`src/rtl/pc_sequencer.sv`:
```
// Program-counter sequencer: relative jumps, conditional branches, HALT/resume,
// sticky FAULT. Define PC_SEQ_STACK_EN to include the CALL/RET return stack.
module pc_sequencer #(
    parameter int              PC_W     = 8,
    parameter int              OFF_W    = 4,
    parameter int              STACK_D  = 4,
    parameter logic [PC_W-1:0] RESET_PC = '0
) (
    input  logic                         clk,
    input  logic                         reset,
    input  logic                         step,
    input  logic [2:0]                   op,
    input  logic [OFF_W-1:0]             off,
    input  logic                         zr,
    input  logic                         go,
    output logic [PC_W-1:0]              pc,
    output logic                         taken,
    output logic                         halted,
    output logic                         fault,
    output logic [1:0]                   fault_code,
    output logic [$clog2(STACK_D+1)-1:0] sp
);

    localparam int SP_W = $clog2(STACK_D + 1);

    localparam logic [2:0] OP_SEQ  = 3'd0;
    localparam logic [2:0] OP_JMPF = 3'd1;
    localparam logic [2:0] OP_JMPB = 3'd2;
    localparam logic [2:0] OP_JIZR = 3'd3;
    localparam logic [2:0] OP_JNZR = 3'd4;
    localparam logic [2:0] OP_CALL = 3'd5;
    localparam logic [2:0] OP_RET  = 3'd6;
    localparam logic [2:0] OP_HALT = 3'd7;

    localparam logic [1:0] FC_NONE  = 2'b00;
    localparam logic [1:0] FC_OVER  = 2'b01;
    localparam logic [1:0] FC_UNDER = 2'b10;
    localparam logic [1:0] FC_ILL   = 2'b11;

    typedef enum logic [1:0] {
        S_RUN    = 2'd0,
        S_HALTED = 2'd1,
        S_FAULT  = 2'd2
    } state_t;

    state_t          state_q, state_d;
    logic [PC_W-1:0] pc_q, pc_d;
    logic            taken_q, taken_d;
    logic [1:0]      fcode_q, fcode_d;
    logic [PC_W-1:0] eff;
    logic [PC_W-1:0] pc_inc;

    assign eff    = PC_W'(off) << 1;
    assign pc_inc = pc_q + PC_W'(1);

`ifdef PC_SEQ_STACK_EN
    localparam int IDX_W = (STACK_D > 1) ? $clog2(STACK_D) : 1;

    logic [PC_W-1:0]  stack_q [STACK_D];
    logic [SP_W-1:0]  sp_q, sp_d;
    logic             push, pop;
    logic [IDX_W-1:0] top_idx;
    logic [PC_W-1:0]  top;

    assign top_idx = IDX_W'(sp_q - SP_W'(1));
    assign top     = (sp_q == '0) ? '0 : stack_q[top_idx];

    // Each entry is written only when the push lands on its slot; reset wipes all.
    for (genvar gi = 0; gi < STACK_D; gi++) begin : g_stack
        always_ff @(posedge clk or posedge reset) begin
            if (reset) begin
                stack_q[gi] <= '0;
            end else if (push && sp_q == SP_W'(gi)) begin
                stack_q[gi] <= pc_inc;
            end
        end
    end

    always_comb begin
        sp_d = sp_q;
        if (push) begin
            sp_d = sp_q + SP_W'(1);
        end else if (pop) begin
            sp_d = sp_q - SP_W'(1);
        end
    end

    always_ff @(posedge clk or posedge reset) begin
        if (reset) begin
            sp_q <= '0;
        end else begin
            sp_q <= sp_d;
        end
    end

    assign sp = sp_q;
`else
    assign sp = '0;
`endif

    always_comb begin
        state_d = state_q;
        pc_d    = pc_q;
        taken_d = 1'b0;
        fcode_d = fcode_q;
`ifdef PC_SEQ_STACK_EN
        push    = 1'b0;
        pop     = 1'b0;
`endif
        case (state_q)
            S_RUN: begin
                if (step) begin
                    case (op)
                        OP_SEQ:  pc_d = pc_inc;
                        OP_JMPF: begin
                            pc_d    = pc_q + eff;
                            taken_d = 1'b1;
                        end
                        OP_JMPB: begin
                            pc_d    = pc_q - eff;
                            taken_d = 1'b1;
                        end
                        OP_JIZR: begin
                            pc_d    = zr ? pc_q + eff : pc_inc;
                            taken_d = zr;
                        end
                        OP_JNZR: begin
                            pc_d    = zr ? pc_inc : pc_q + eff;
                            taken_d = ~zr;
                        end
`ifdef PC_SEQ_STACK_EN
                        OP_CALL: begin
                            if (sp_q == SP_W'(STACK_D)) begin
                                state_d = S_FAULT;
                                fcode_d = FC_OVER;
                            end else begin
                                push    = 1'b1;
                                pc_d    = pc_q + eff;
                                taken_d = 1'b1;
                            end
                        end
                        OP_RET: begin
                            if (sp_q == '0) begin
                                state_d = S_FAULT;
                                fcode_d = FC_UNDER;
                            end else begin
                                pop     = 1'b1;
                                pc_d    = top;
                                taken_d = 1'b1;
                            end
                        end
`else
                        OP_CALL, OP_RET: begin
                            state_d = S_FAULT;
                            fcode_d = FC_ILL;
                        end
`endif
                        OP_HALT: state_d = S_HALTED;
                        default: pc_d = pc_q;
                    endcase
                end
            end
            S_HALTED: begin
                if (go) begin
                    pc_d    = pc_inc;
                    state_d = S_RUN;
                end
            end
            default: begin
                // FAULT is sticky until reset.
                state_d = S_FAULT;
            end
        endcase
    end

    always_ff @(posedge clk or posedge reset) begin
        if (reset) begin
            state_q <= S_RUN;
            pc_q    <= RESET_PC;
            taken_q <= 1'b0;
            fcode_q <= FC_NONE;
        end else begin
            state_q <= state_d;
            pc_q    <= pc_d;
            taken_q <= taken_d;
            fcode_q <= fcode_d;
        end
    end

    assign pc         = pc_q;
    assign taken      = taken_q;
    assign halted     = (state_q == S_HALTED);
    assign fault      = (state_q == S_FAULT);
    assign fault_code = fcode_q;

endmodule
```
`config.mk`:
```
export PLATFORM = asap7
export DESIGN_NAME = pc_sequencer
export DESIGN_NICKNAME = d
export VERILOG_FILES = /design/src/rtl/pc_sequencer.sv
export SDC_FILE = /design/constraint.sdc
export NUM_CORES = 1
export LEC_CHECK = 0
export BUFFER_PORTS_ARGS = -buffer_cell BUFx2_ASAP7_75t_R
export CORE_MARGIN = 1
export CORE_UTILIZATION = 24
export CORNER = TC
export CTS_BUF_LIST = BUFx2_ASAP7_75t_R BUFx4_ASAP7_75t_R BUFx8_ASAP7_75t_R
export DETAILED_ROUTE_END_ITERATION = 7
export GPL_ROUTABILITY_DRIVEN = 0
export GPL_TIMING_DRIVEN = 0
export PLACE_DENSITY_LB_ADDON = 0.2
export SLEW_MARGIN = 20
export SYNTH_ARGS = -nofsm -noshare
export SYNTH_HDL_FRONTEND = slang
export SYNTH_SLANG_ARGS = --single-unit
```
`constraint.sdc`:
```
# times in ps, capacitances in fF
create_clock -name clk -period 300 [get_ports clk]
set_input_delay 45 -clock clk [delete_from_list [all_inputs] [get_ports clk]]
set_output_delay 45 -clock clk [all_outputs]
set_load 2 [all_outputs]
```
==> impl_metrics.py, run 1 <==
metrics = {
    "timing": {
        "finalHoldWorstSlack_ps": 20.4,
        "period_needed_ps": 319,
        "finalCritPeriodShare_pct": 106,
        "fin_skew_ps": 3.30,
        "maxSlewViolCount": 0,
        "timing.slew.headroom_pct": 69.8,
        "layout_setup_ws_ps": -19.2,
        "fmax_ghz": 3.13,
        "finalSetupViolCount": 4,
        "setup-tns-final_ps": -52.5,
        "hold_violations": 0,
        "worstMarginPinSlew_ps": 96.6,
        "rsz0062_at_grt": "yes",
    },
    "clock_tree": {
        "insertion_delay_ps": 41,
        "cts_buffer_depth": 2,
        "htreeDepth": 1,
        "cts.sinks": 12,
        "cts-buffers-inserted": 3,
        "root_buffer": "BUFx2",
        "clk_pin_slew_ps": 23,
        "cts_tree": "done",
    },
    "setup_path": {
        "cp.required_ps": 337,
        "critPathMaxFanout": 3,
        "r2r_start": "pc[1]",
        "worst-r2r-setup-slack_ps": -19,
        "cp.arrival_ps": 356,
        "rr_worst_depth": 9,
        "r2r_end": "pc[6]",
        "worstSetupPathType": "reg2reg",
        "cp-end-kind": "flip-flop",
        "start_kind": "flip-flop",
    },
    "logic_synthesis": {
        "ys_warn_count": 1,
        "netlist_area_um2": 19.3,
        "async_flop_share_pct": 100,
        "ys_dominant_reg_cell": "DFFASRHQNx1",
        "synth_cell_types": 40,
        "syn_inst": 155,
        "synth_seq_cells": 12,
        "ys_seq_area_share_pct": 23.5,
        "avgSynthCellArea_um2": 0.125,
    },
    "pwr": {
        "cellLeakagePower_nw": 18.2,
        "power.density_nw_per_um2": 13100,
        "power_w": 0.000317,
        "ir_worst_vdd_v": 0.00173,
    },
    "drt": {
        "wl_m4_um": 19,
        "drtPass1Iterations": 4,
        "wl_m3_um": 184,
        "num_vias": 1528,
        "m2Wirelength_um": 168,
        "drtIter0Drc": 39,
        "drtAntennaViolNets": 0,
        "drc_errors": 0,
        "wire_per_inst_um": 1.51,
        "viasPerCell": 5.85,
        "routed_wl_um": 394,
    },
    "placed_design": {
        "placed_area_um2": 23.4,
        "place_ws_ps": -48.7,
        "io_buffers": 21,
        "dp_hpwl_um": 331,
    },
    "floorplan": {
        "rows": 32,
        "die_h_um": 11.0,
        "dieWidth_um": 11.0,
        "initial_core_util_pct": 25.1,
        "die_area_um2": 120,
        "coreArea_um2": 77.0,
        "io_pins": 28,
    },
    "min_path": {
        "hold_path_class": "in2async",
    },
    "cells_and_area": {
        "drive_gt1_share_pct": 49.7,
        "final_cell_area_um2": 24.1,
        "area_growth_pct": 24.9,
        "insertedDiodeCount": 0,
        "layout.nets": 213,
    },
    "global_route": {
        "grt_usage_pct": 4.06,
        "grt_pass1_vias": 1426,
        "grt_first_pass_wirelength_um": 648,
        "grt-ovfl-total": 0,
        "grt_max_degree": 13,
    },
    "status": {
        "status": "finished, violations left",
        "violations": "setup timing",
    },
    "run": {
        "cap_violations": 0,
    },
}
-- cell usage in the layout (no fill, tap or decap), types with 2 or more instances in the layout --
cell type	synthesis	final
TIELOx1	1	3
OR4x1	2	2
INVx3	2	2
OA211x2	4	4
AND3x1	6	6
OAI21x1	2	2
NOR2x1	6	6
AO32x1	4	4
AND4x2	2	2
FAx1	3	3
DFFASRHQNx1	12	12
OA21x2	11	11
INVx2	0	2
BUFx3	2	6
BUFx2	6	30
TIEHIx1	1	12
MAJx2	2	2
XNOR2x2	10	10
OR3x1	5	5
OR2x2	4	4
AND2x2	9	8
AND2x4	1	2
NAND2x1	2	2
BUFx6f	3	3
AO21x1	8	8
AO221x1	5	5
AO22x1	5	4
INVx1	23	21
AO33x2	2	2
-- sequential cells by signal, indices dropped and copies added (netlist names) --
name        flops
pc              8
state_q         2
fault_code      1
taken           1
-- cell type report --
cell class,count,area (um^2)
Inverter,25,1.18
Clock buffer,4,0.394
Timing Repair Buffer,25,1.88
Fill cell,410,52.9
Multi-Input combinational cell,105,12.6
Tap cell,64,1.87
Buffer,11,1.05
Sequential cell,12,4.55
Tie cell,15,0.656
-- cell families (layout without fill, tap and decap cells) --
| kind of cell | Yosys count | in the layout | share of synthesized area, % |
|---|---|---|---|
| compound gates | 48 | 48 | 30.9 |
| xor+xnor | 11 | 11 | 9.13 |
| fa+ha+maj | 5 | 5 | 4.53 |
| buf+inv | 36 | 65 | 11.4 |
| flops | 12 | 12 | 23.5 |
| other cells | 2 | 15 | 0.453 |
| simple gates | 41 | 41 | 20.1 |
-- through the flow --
stage	util, %	instances
6_report	31.3	261
5_1_grt	31.3	261
4_1_cts	31.3	261
3_5_place_dp	30.4	253
3_3_place_gp	30.4	253
2_1_floorplan	-	168
-- worst max-delay path by stage --
stage           from  cells after the start     to  slack (ps)
2_1_floorplan  pc[1]                      9  pc[6]         -36
3_3_place_gp   pc[1]                      9  pc[6]         -52
3_5_place_dp   pc[1]                      9  pc[6]         -49
4_1_cts        pc[1]                      9  pc[6]         -21
5_1_grt        pc[1]                      9  pc[6]         -32
6_report       pc[1]                      9  pc[6]         -19
-- power breakdown --
part / switching, W / internal, W
logic: 0.0000928 / 0.000112
registers: 0.0000168 / 0.0000593
clock network: 0.0000153 / 0.0000213
-- routing by layer --
| metal | vias up | share of wire [%] | GRT usage (%) |
|---|---|---|---|
| M3 | 71 | 47 | 7.61 |
| M1 | 606 | - | - |
| M7 | - | 0 | 0 |
| M2 | 829 | 43 | 9.47 |
| M6 | 0 | 0 | 0 |
| M5 | 0 | 5.3 | 2.13 |
| M4 | 22 | 4.8 | 0.595 |
-- synthesized netlist by cell type, types with 3 or more instances --
master,instances,area share [%]
AND2x2,9,4.1
BUFx2,6,2.3
AO22x1,5,3.4
OR2x2,4,1.8
FAx1,3,3.2
XNOR2x2,10,8.3
AO32x1,4,2.4
OR3x1,5,2.3
DFFASRHQNx1,12,24
NOR2x1,6,2.7
BUFx6f,3,2.3
AO221x1,5,3.8
AND3x1,6,2.7
INVx1,23,5.2
AO21x1,8,3.6
OA211x2,4,2.4
OA21x2,11,5.8
-- worst max-delay path: stages (launching register included) --
cell,delay (ps)
DFFASRHQNx1,70
INVx2,14
AND2x4,21
FAx1,25
INVx1,18
OA211x2,45
OA31x2,28
AO221x1,30
OA211x2,36
OR3x1,27
-- repair_timing --
action / CTS / global route
setup buffers: 4 / 0
pin swaps: 1 / 3
endpoints found under the setup margin: 5 / 4
resized for setup: 0 / 1
hold buffers: 0 / 0
gates cloned: 0 / 0
Power figures use the tool's default switching activity.
==> run 2: changes to the inputs <==
==> constraint.sdc (replaced) <==
# times in ps, capacitances in fF
create_clock -name clk -period 381 [get_ports clk]
set_input_delay 57.15 -clock clk [delete_from_list [all_inputs] [get_ports clk]]
set_output_delay 57.15 -clock clk [all_outputs]
set_load 2 [all_outputs]
==> run 2 against run 1 <==
  * The run now ends clean
  * Flip-flop and latch count stayed put
  * Final cell count is 1.9% lower
  * Hold slack better by 15 ps
  * Non-clock buffer count is 4 lower
  * Clock power is 48% lower
  * Via count is 4.3% lower
==> impl_metrics.py, run 2 (synthesis gave the netlist of run 1 again) <==
metrics = {
    "status": {
        "status": "finished, final reports clean",
    },
    "timing": {
        "finalSetupViolCount": 0,
        "hold_violations": 0,
        "worstMarginPinSlew_ps": 97.0,
        "setup-tns-final_ps": 0,
        "timing.slew.headroom_pct": 69.7,
        "maxSlewViolCount": 0,
        "period_needed_ps": 364,
        "fmax_ghz": 2.75,
        "fin_skew_ps": 2.63,
        "finalCritPeriodShare_pct": 95.5,
        "rsz0062_at_grt": "no",
    },
    "clock_tree": {
        "insertion_delay_ps": 40,
        "cts.sinks": 12,
        "htreeDepth": 1,
        "cts_tree": "done",
        "root_buffer": "BUFx2",
        "cts_hold_buf": 0,
        "cts_buffer_depth": 2,
        "cts_setup_buffers": 0,
        "ctsResizeCount": 0,
        "cts-buffers-inserted": 3,
        "clk_pin_slew_ps": 20,
    },
    "global_route": {
        "grt_first_pass_wirelength_um": 623,
        "grt-ovfl-total": 0,
        "grt_usage_pct": 3.91,
        "grt_pass1_vias": 1399,
        "grt_max_degree": 13,
    },
    "drt": {
        "wire_per_inst_um": 1.50,
        "drtIter0Drc": 32,
        "routed_wl_um": 384,
        "drtPass1Iterations": 3,
        "num_vias": 1463,
        "drc_errors": 0,
        "drtAntennaViolNets": 0,
        "viasPerCell": 5.71,
    },
    "floorplan": {
        "dieWidth_um": 11.0,
        "die_area_um2": 120,
        "die_h_um": 11.0,
        "coreArea_um2": 77.0,
        "io_pins": 28,
        "initial_core_util_pct": 25.1,
        "rows": 32,
    },
    "setup_path": {
        "start_kind": "flip-flop",
        "cp.required_ps": 416,
        "crit_family": "compound AO/OA/AOI/OAI gates",
        "slowest_delay_ps": 80,
        "critPathMaxFanout": 7,
        "r2r_start": "pc[1]",
        "slowest_stage": "DFFASRHQNx1",
        "path_buf_inv": 2,
        "path_cells": "INVx1 > AND2x2 > FAx1 > INVx1 > OA211x2 > OA31x2 > AO221x1 > OA211x2 > OR3x1",
        "r2r_end": "pc[6]",
        "worst-r2r-setup-slack_ps": 17,
        "cp-end-kind": "flip-flop",
        "rr_worst_depth": 9,
        "worstSetupPathType": "reg2reg",
        "cp.arrival_ps": 399,
    },
    "cells_and_area": {
        "final_common_cell": "BUFx2",
        "fill_cells": 402,
        "area_growth_pct": 21.7,
        "largest_reg_flops": 8,
        "layout_common_cells": "30 x BUFx2, 23 x INVx1, 12 x DFFASRHQNx1, 12 x TIEHIx1, 11 x OA21x2",
        "drive_gt1_share_pct": 46.9,
        "final_cells": 256,
        "final_cell_area_um2": 23.5,
        "layout.nets": 209,
        "insertedDiodeCount": 0,
    },
    "placed_design": {
        "dp_hpwl_um": 326,
        "io_buffers": 21,
        "placed_area_um2": 23.3,
        "dp.cells": 253,
    },
    "pwr": {
        "cellLeakagePower_nw": 17.2,
        "ir_worst_vdd_v": 0.00110,
        "power.density_nw_per_um2": 9900,
    },
    "min_path": {
        "hold_path_class": "in2async",
    },
    "run": {
        "cap_violations": 0,
    },
}
[run 2: changes by cell type in the layout (fill, tap and decap cells not counted)]
cell	before	now
AND2x2	8	9
AND2x4	2	1
AO22x1	4	5
AO22x2	1	0
BUFx3	6	2
BUFx8	1	0
INVx1	21	23
INVx2	2	0
[run 2: layout make-up]
| class | count | area (um^2) | area share, % |
|---|---|---|---|
| multi-input combinational | 105 | 12.5 | 53.1 |
| sequential | 12 | 4.55 | 19.4 |
| tap | 64 | 1.87 | 7.94 |
| timing repair buffer | 21 | 1.53 | 6.51 |
| inverter | 25 | 1.15 | 4.90 |
| buffer | 11 | 1.05 | 4.47 |
| tie | 15 | 0.656 | 2.79 |
| clock buffer | 3 | 0.219 | 0.931 |
[run 2: worst max path at each step]
stage / startpoint / endpoint / depth (start not counted)
3_5_place_dp: pc[1] / pc[6] / 9
3_3_place_gp: pc[1] / pc[6] / 9
5_1_grt: pc[1] / pc[6] / 9
4_1_cts: pc[1] / pc[6] / 9
2_1_floorplan: pc[1] / pc[6] / 9
6_report: pc[1] / pc[6] / 9
[run 2: power breakdown]
group	switching [W]	leakage, nW	internal, W
clock	0.0000108	0.205	0.00000812
combinational	0.0000698	14.9	0.0000829
sequential	0.0000143	2.05	0.0000467
total	0.0000949	17.2	0.000138
[run 2: metrics by stage]
step                hold slack [ps]  power [W]  worst slack, ps  utilization [%]
floorplan                      60.8   0.000187             32.1                -
global placement               70.5   0.000216             13.3             30.2
detailed placement             72.7   0.000216             16.3             30.2
CTS                            36.4   0.000234             12.9             30.5
global route                   37.3   0.000243             1.53             30.5
finish                         35.2   0.000233             17.0             30.5
[run 2: per-layer routing]
layer / vias up / GRT usage, % / routed length (um)
M4: 23 / 0.496 / 15
M3: 52 / 7.56 / 180
M7: - / 0 / 0
M5: 0 / 2.16 / 22
M2: 791 / 8.85 / 166
M6: 0 / 0 / 0
M1: 597 / - / -
==> run 3: changes to the inputs <==
--- a/config.mk
+++ b/config.mk
@@ -7,12 +7,13 @@
 export LEC_CHECK = 0
 export BUFFER_PORTS_ARGS = -buffer_cell BUFx2_ASAP7_75t_R
 export CORE_MARGIN = 1
-export CORE_UTILIZATION = 24
+export CORE_UTILIZATION = 30
 export CORNER = TC
 export CTS_BUF_LIST = BUFx2_ASAP7_75t_R BUFx4_ASAP7_75t_R BUFx8_ASAP7_75t_R
 export DETAILED_ROUTE_END_ITERATION = 7
 export GPL_ROUTABILITY_DRIVEN = 0
 export GPL_TIMING_DRIVEN = 0
+export MAX_ROUTING_LAYER = M5
 export PLACE_DENSITY_LB_ADDON = 0.2
 export SLEW_MARGIN = 20
 export SYNTH_ARGS = -nofsm -noshare
==> constraint.sdc (replaced) <==
# times in ps, capacitances in fF
create_clock -name clk -period 390 [get_ports clk]
set_input_delay 58.5 -clock clk [delete_from_list [all_inputs] [get_ports clk]]
set_output_delay 58.5 -clock clk [all_outputs]
set_load 2 [all_outputs]
==> run 3 against run 2 <==
  * Non-clock buffer count is the same
  * Sequential power shrank 2%
  * Combinational power shrank 3%
  * Sequential share of layout area is the same
  * Worst setup slack gained 8.7 ps
  * Flip-flop and latch count is the same
  * Via count grew 0.21%
  * Clock skew grew 0.90 ps
  * Critical path type unchanged
  * Critical endpoint unchanged
  * Largest power group unchanged
==> impl_metrics.py, run 3 (synthesis gave the netlist of run 1 again) <==
metrics = {
    "status": {
        "status": "finished, final reports clean",
    },
    "setup_path": {
        "critPathMaxFanout": 7,
        "cp.arrival_ps": 402,
        "cp.required_ps": 427,
        "worstSetupPathType": "reg2reg",
        "path_buf_inv": 2,
        "worst-r2r-setup-slack_ps": 26,
        "cp-end-kind": "flip-flop",
        "start_kind": "flip-flop",
        "slowest_stage": "DFFASRHQNx1",
        "path_cells": "INVx1 > AND2x2 > FAx1 > INVx1 > OA211x2 > OA31x2 > AO221x1 > OA211x2 > OR3x1",
        "r2r_end": "pc[6]",
        "r2r_start": "pc[1]",
        "slowest_delay_ps": 82,
        "rr_worst_depth": 9,
        "crit_family": "compound AO/OA/AOI/OAI gates",
    },
    "clock_tree": {
        "cts_buffer_depth": 2,
        "clk_pin_slew_ps": 24,
        "ctsResizeCount": 0,
        "cts-buffers-inserted": 3,
        "cts.sinks": 12,
        "cts_tree": "done",
        "root_buffer": "BUFx2",
        "insertion_delay_ps": 41,
        "htreeDepth": 1,
        "cts_hold_buf": 0,
        "cts_setup_buffers": 0,
    },
    "drt": {
        "viasPerCell": 5.84,
        "num_vias": 1466,
        "wl_m3_um": 165,
        "wl_m4_um": 19,
        "drtAntennaViolNets": 0,
        "drc_errors": 0,
        "m2Wirelength_um": 169,
        "drtIter0Drc": 11,
        "wire_per_inst_um": 1.48,
        "routed_wl_um": 372,
        "drtPass1Iterations": 3,
    },
    "pwr": {
        "ir_worst_vdd_v": 0.00138,
        "power_w": 0.000237,
        "power.density_nw_per_um2": 10100,
        "cellLeakagePower_nw": 17.4,
    },
    "timing": {
        "fmax_ghz": 2.74,
        "fin_skew_ps": 3.54,
        "setup-tns-final_ps": 0,
        "worstMarginPinSlew_ps": 96.1,
        "rsz0062_at_grt": "no",
        "hold_violations": 0,
        "maxSlewViolCount": 0,
        "finalCritPeriodShare_pct": 93.4,
        "layout_setup_ws_ps": 25.7,
        "period_needed_ps": 364,
        "finalSetupViolCount": 0,
        "timing.slew.headroom_pct": 70.0,
    },
    "cells_and_area": {
        "largest_reg_flops": 8,
        "final_cell_area_um2": 23.5,
        "layout_common_cells": "30 x BUFx2, 23 x INVx1, 12 x DFFASRHQNx1, 12 x TIEHIx1, 11 x OA21x2",
        "layout.nets": 209,
        "drive_gt1_share_pct": 47.2,
        "area_growth_pct": 21.7,
        "final_common_cell": "BUFx2",
        "insertedDiodeCount": 0,
    },
    "floorplan": {
        "die_h_um": 10.0,
        "dieWidth_um": 10.0,
        "die_area_um2": 100,
        "coreArea_um2": 62.6,
        "rows": 29,
        "io_pins": 28,
        "initial_core_util_pct": 30.9,
    },
    "placed_design": {
        "place_ws_ps": 25.6,
        "dp_hpwl_um": 314,
        "placed_area_um2": 23.1,
        "io_buffers": 21,
    },
    "global_route": {
        "grt_pass1_vias": 1350,
        "grt_usage_pct": 6.08,
        "grt-ovfl-total": 0,
        "grt_first_pass_wirelength_um": 620,
        "grt_max_degree": 13,
    },
    "min_path": {
        "hold_path_class": "in2async",
    },
    "run": {
        "cap_violations": 0,
    },
}
[run 3: cell count changes in the layout (fill, tap and decap cells not counted)]
cell	before	now
BUFx8	0	1
[run 3: area by class of cell]
class / count / area, um^2
Timing Repair Buffer: 21 / 1.53
Inverter: 25 / 1.15
Fill cell: 336 / 39.1
Multi-Input combinational cell: 105 / 12.5
Tie cell: 15 / 0.656
Tap cell: 58 / 1.69
Sequential cell: 12 / 4.55
Clock buffer: 4 / 0.394
Buffer: 11 / 1.05
[run 3: per-layer routing]
| layer | global-route usage (%) | part of all wire (%) |
|---|---|---|
| M7 | - | 0 |
| M4 | 0.939 | 5.1 |
| M6 | - | 0 |
| M3 | 8.55 | 44 |
| M5 | 2.00 | 4.6 |
| M2 | 11.3 | 45 |
[run 3: power by group]
part,internal (W),leakage [nW],switching (W)
combinational,0.0000810,14.9,0.0000679
sequential,0.0000456,2.05,0.0000142
clock,0.0000164,0.443,0.0000121
total,0.000143,17.4,0.0000941
[run 3: worst max path at each step]
| stage | cells after the start | endpoint | slack [ps] | from |
|---|---|---|---|---|
| 2_1_floorplan | 9 | pc[6] | 41 | pc[1] |
| 3_3_place_gp | 9 | pc[6] | 24 | pc[1] |
| 3_5_place_dp | 9 | pc[6] | 26 | pc[1] |
| 4_1_cts | 9 | pc[6] | 23 | pc[1] |
| 5_1_grt | 9 | pc[6] | 11 | pc[1] |
| 6_report | 9 | pc[6] | 26 | pc[1] |
[run 3: metrics by stage]
stage | cells | hold WS (ps) | util [%]
after floorplan | 168 | 62.1 | -
after global placement | 247 | 71.1 | 36.9
after detailed placement | 247 | 71.8 | 36.9
after CTS | 251 | 35.4 | 37.6
after global routing | 251 | 35.5 | 37.6
final | 251 | 33.9 | 37.6
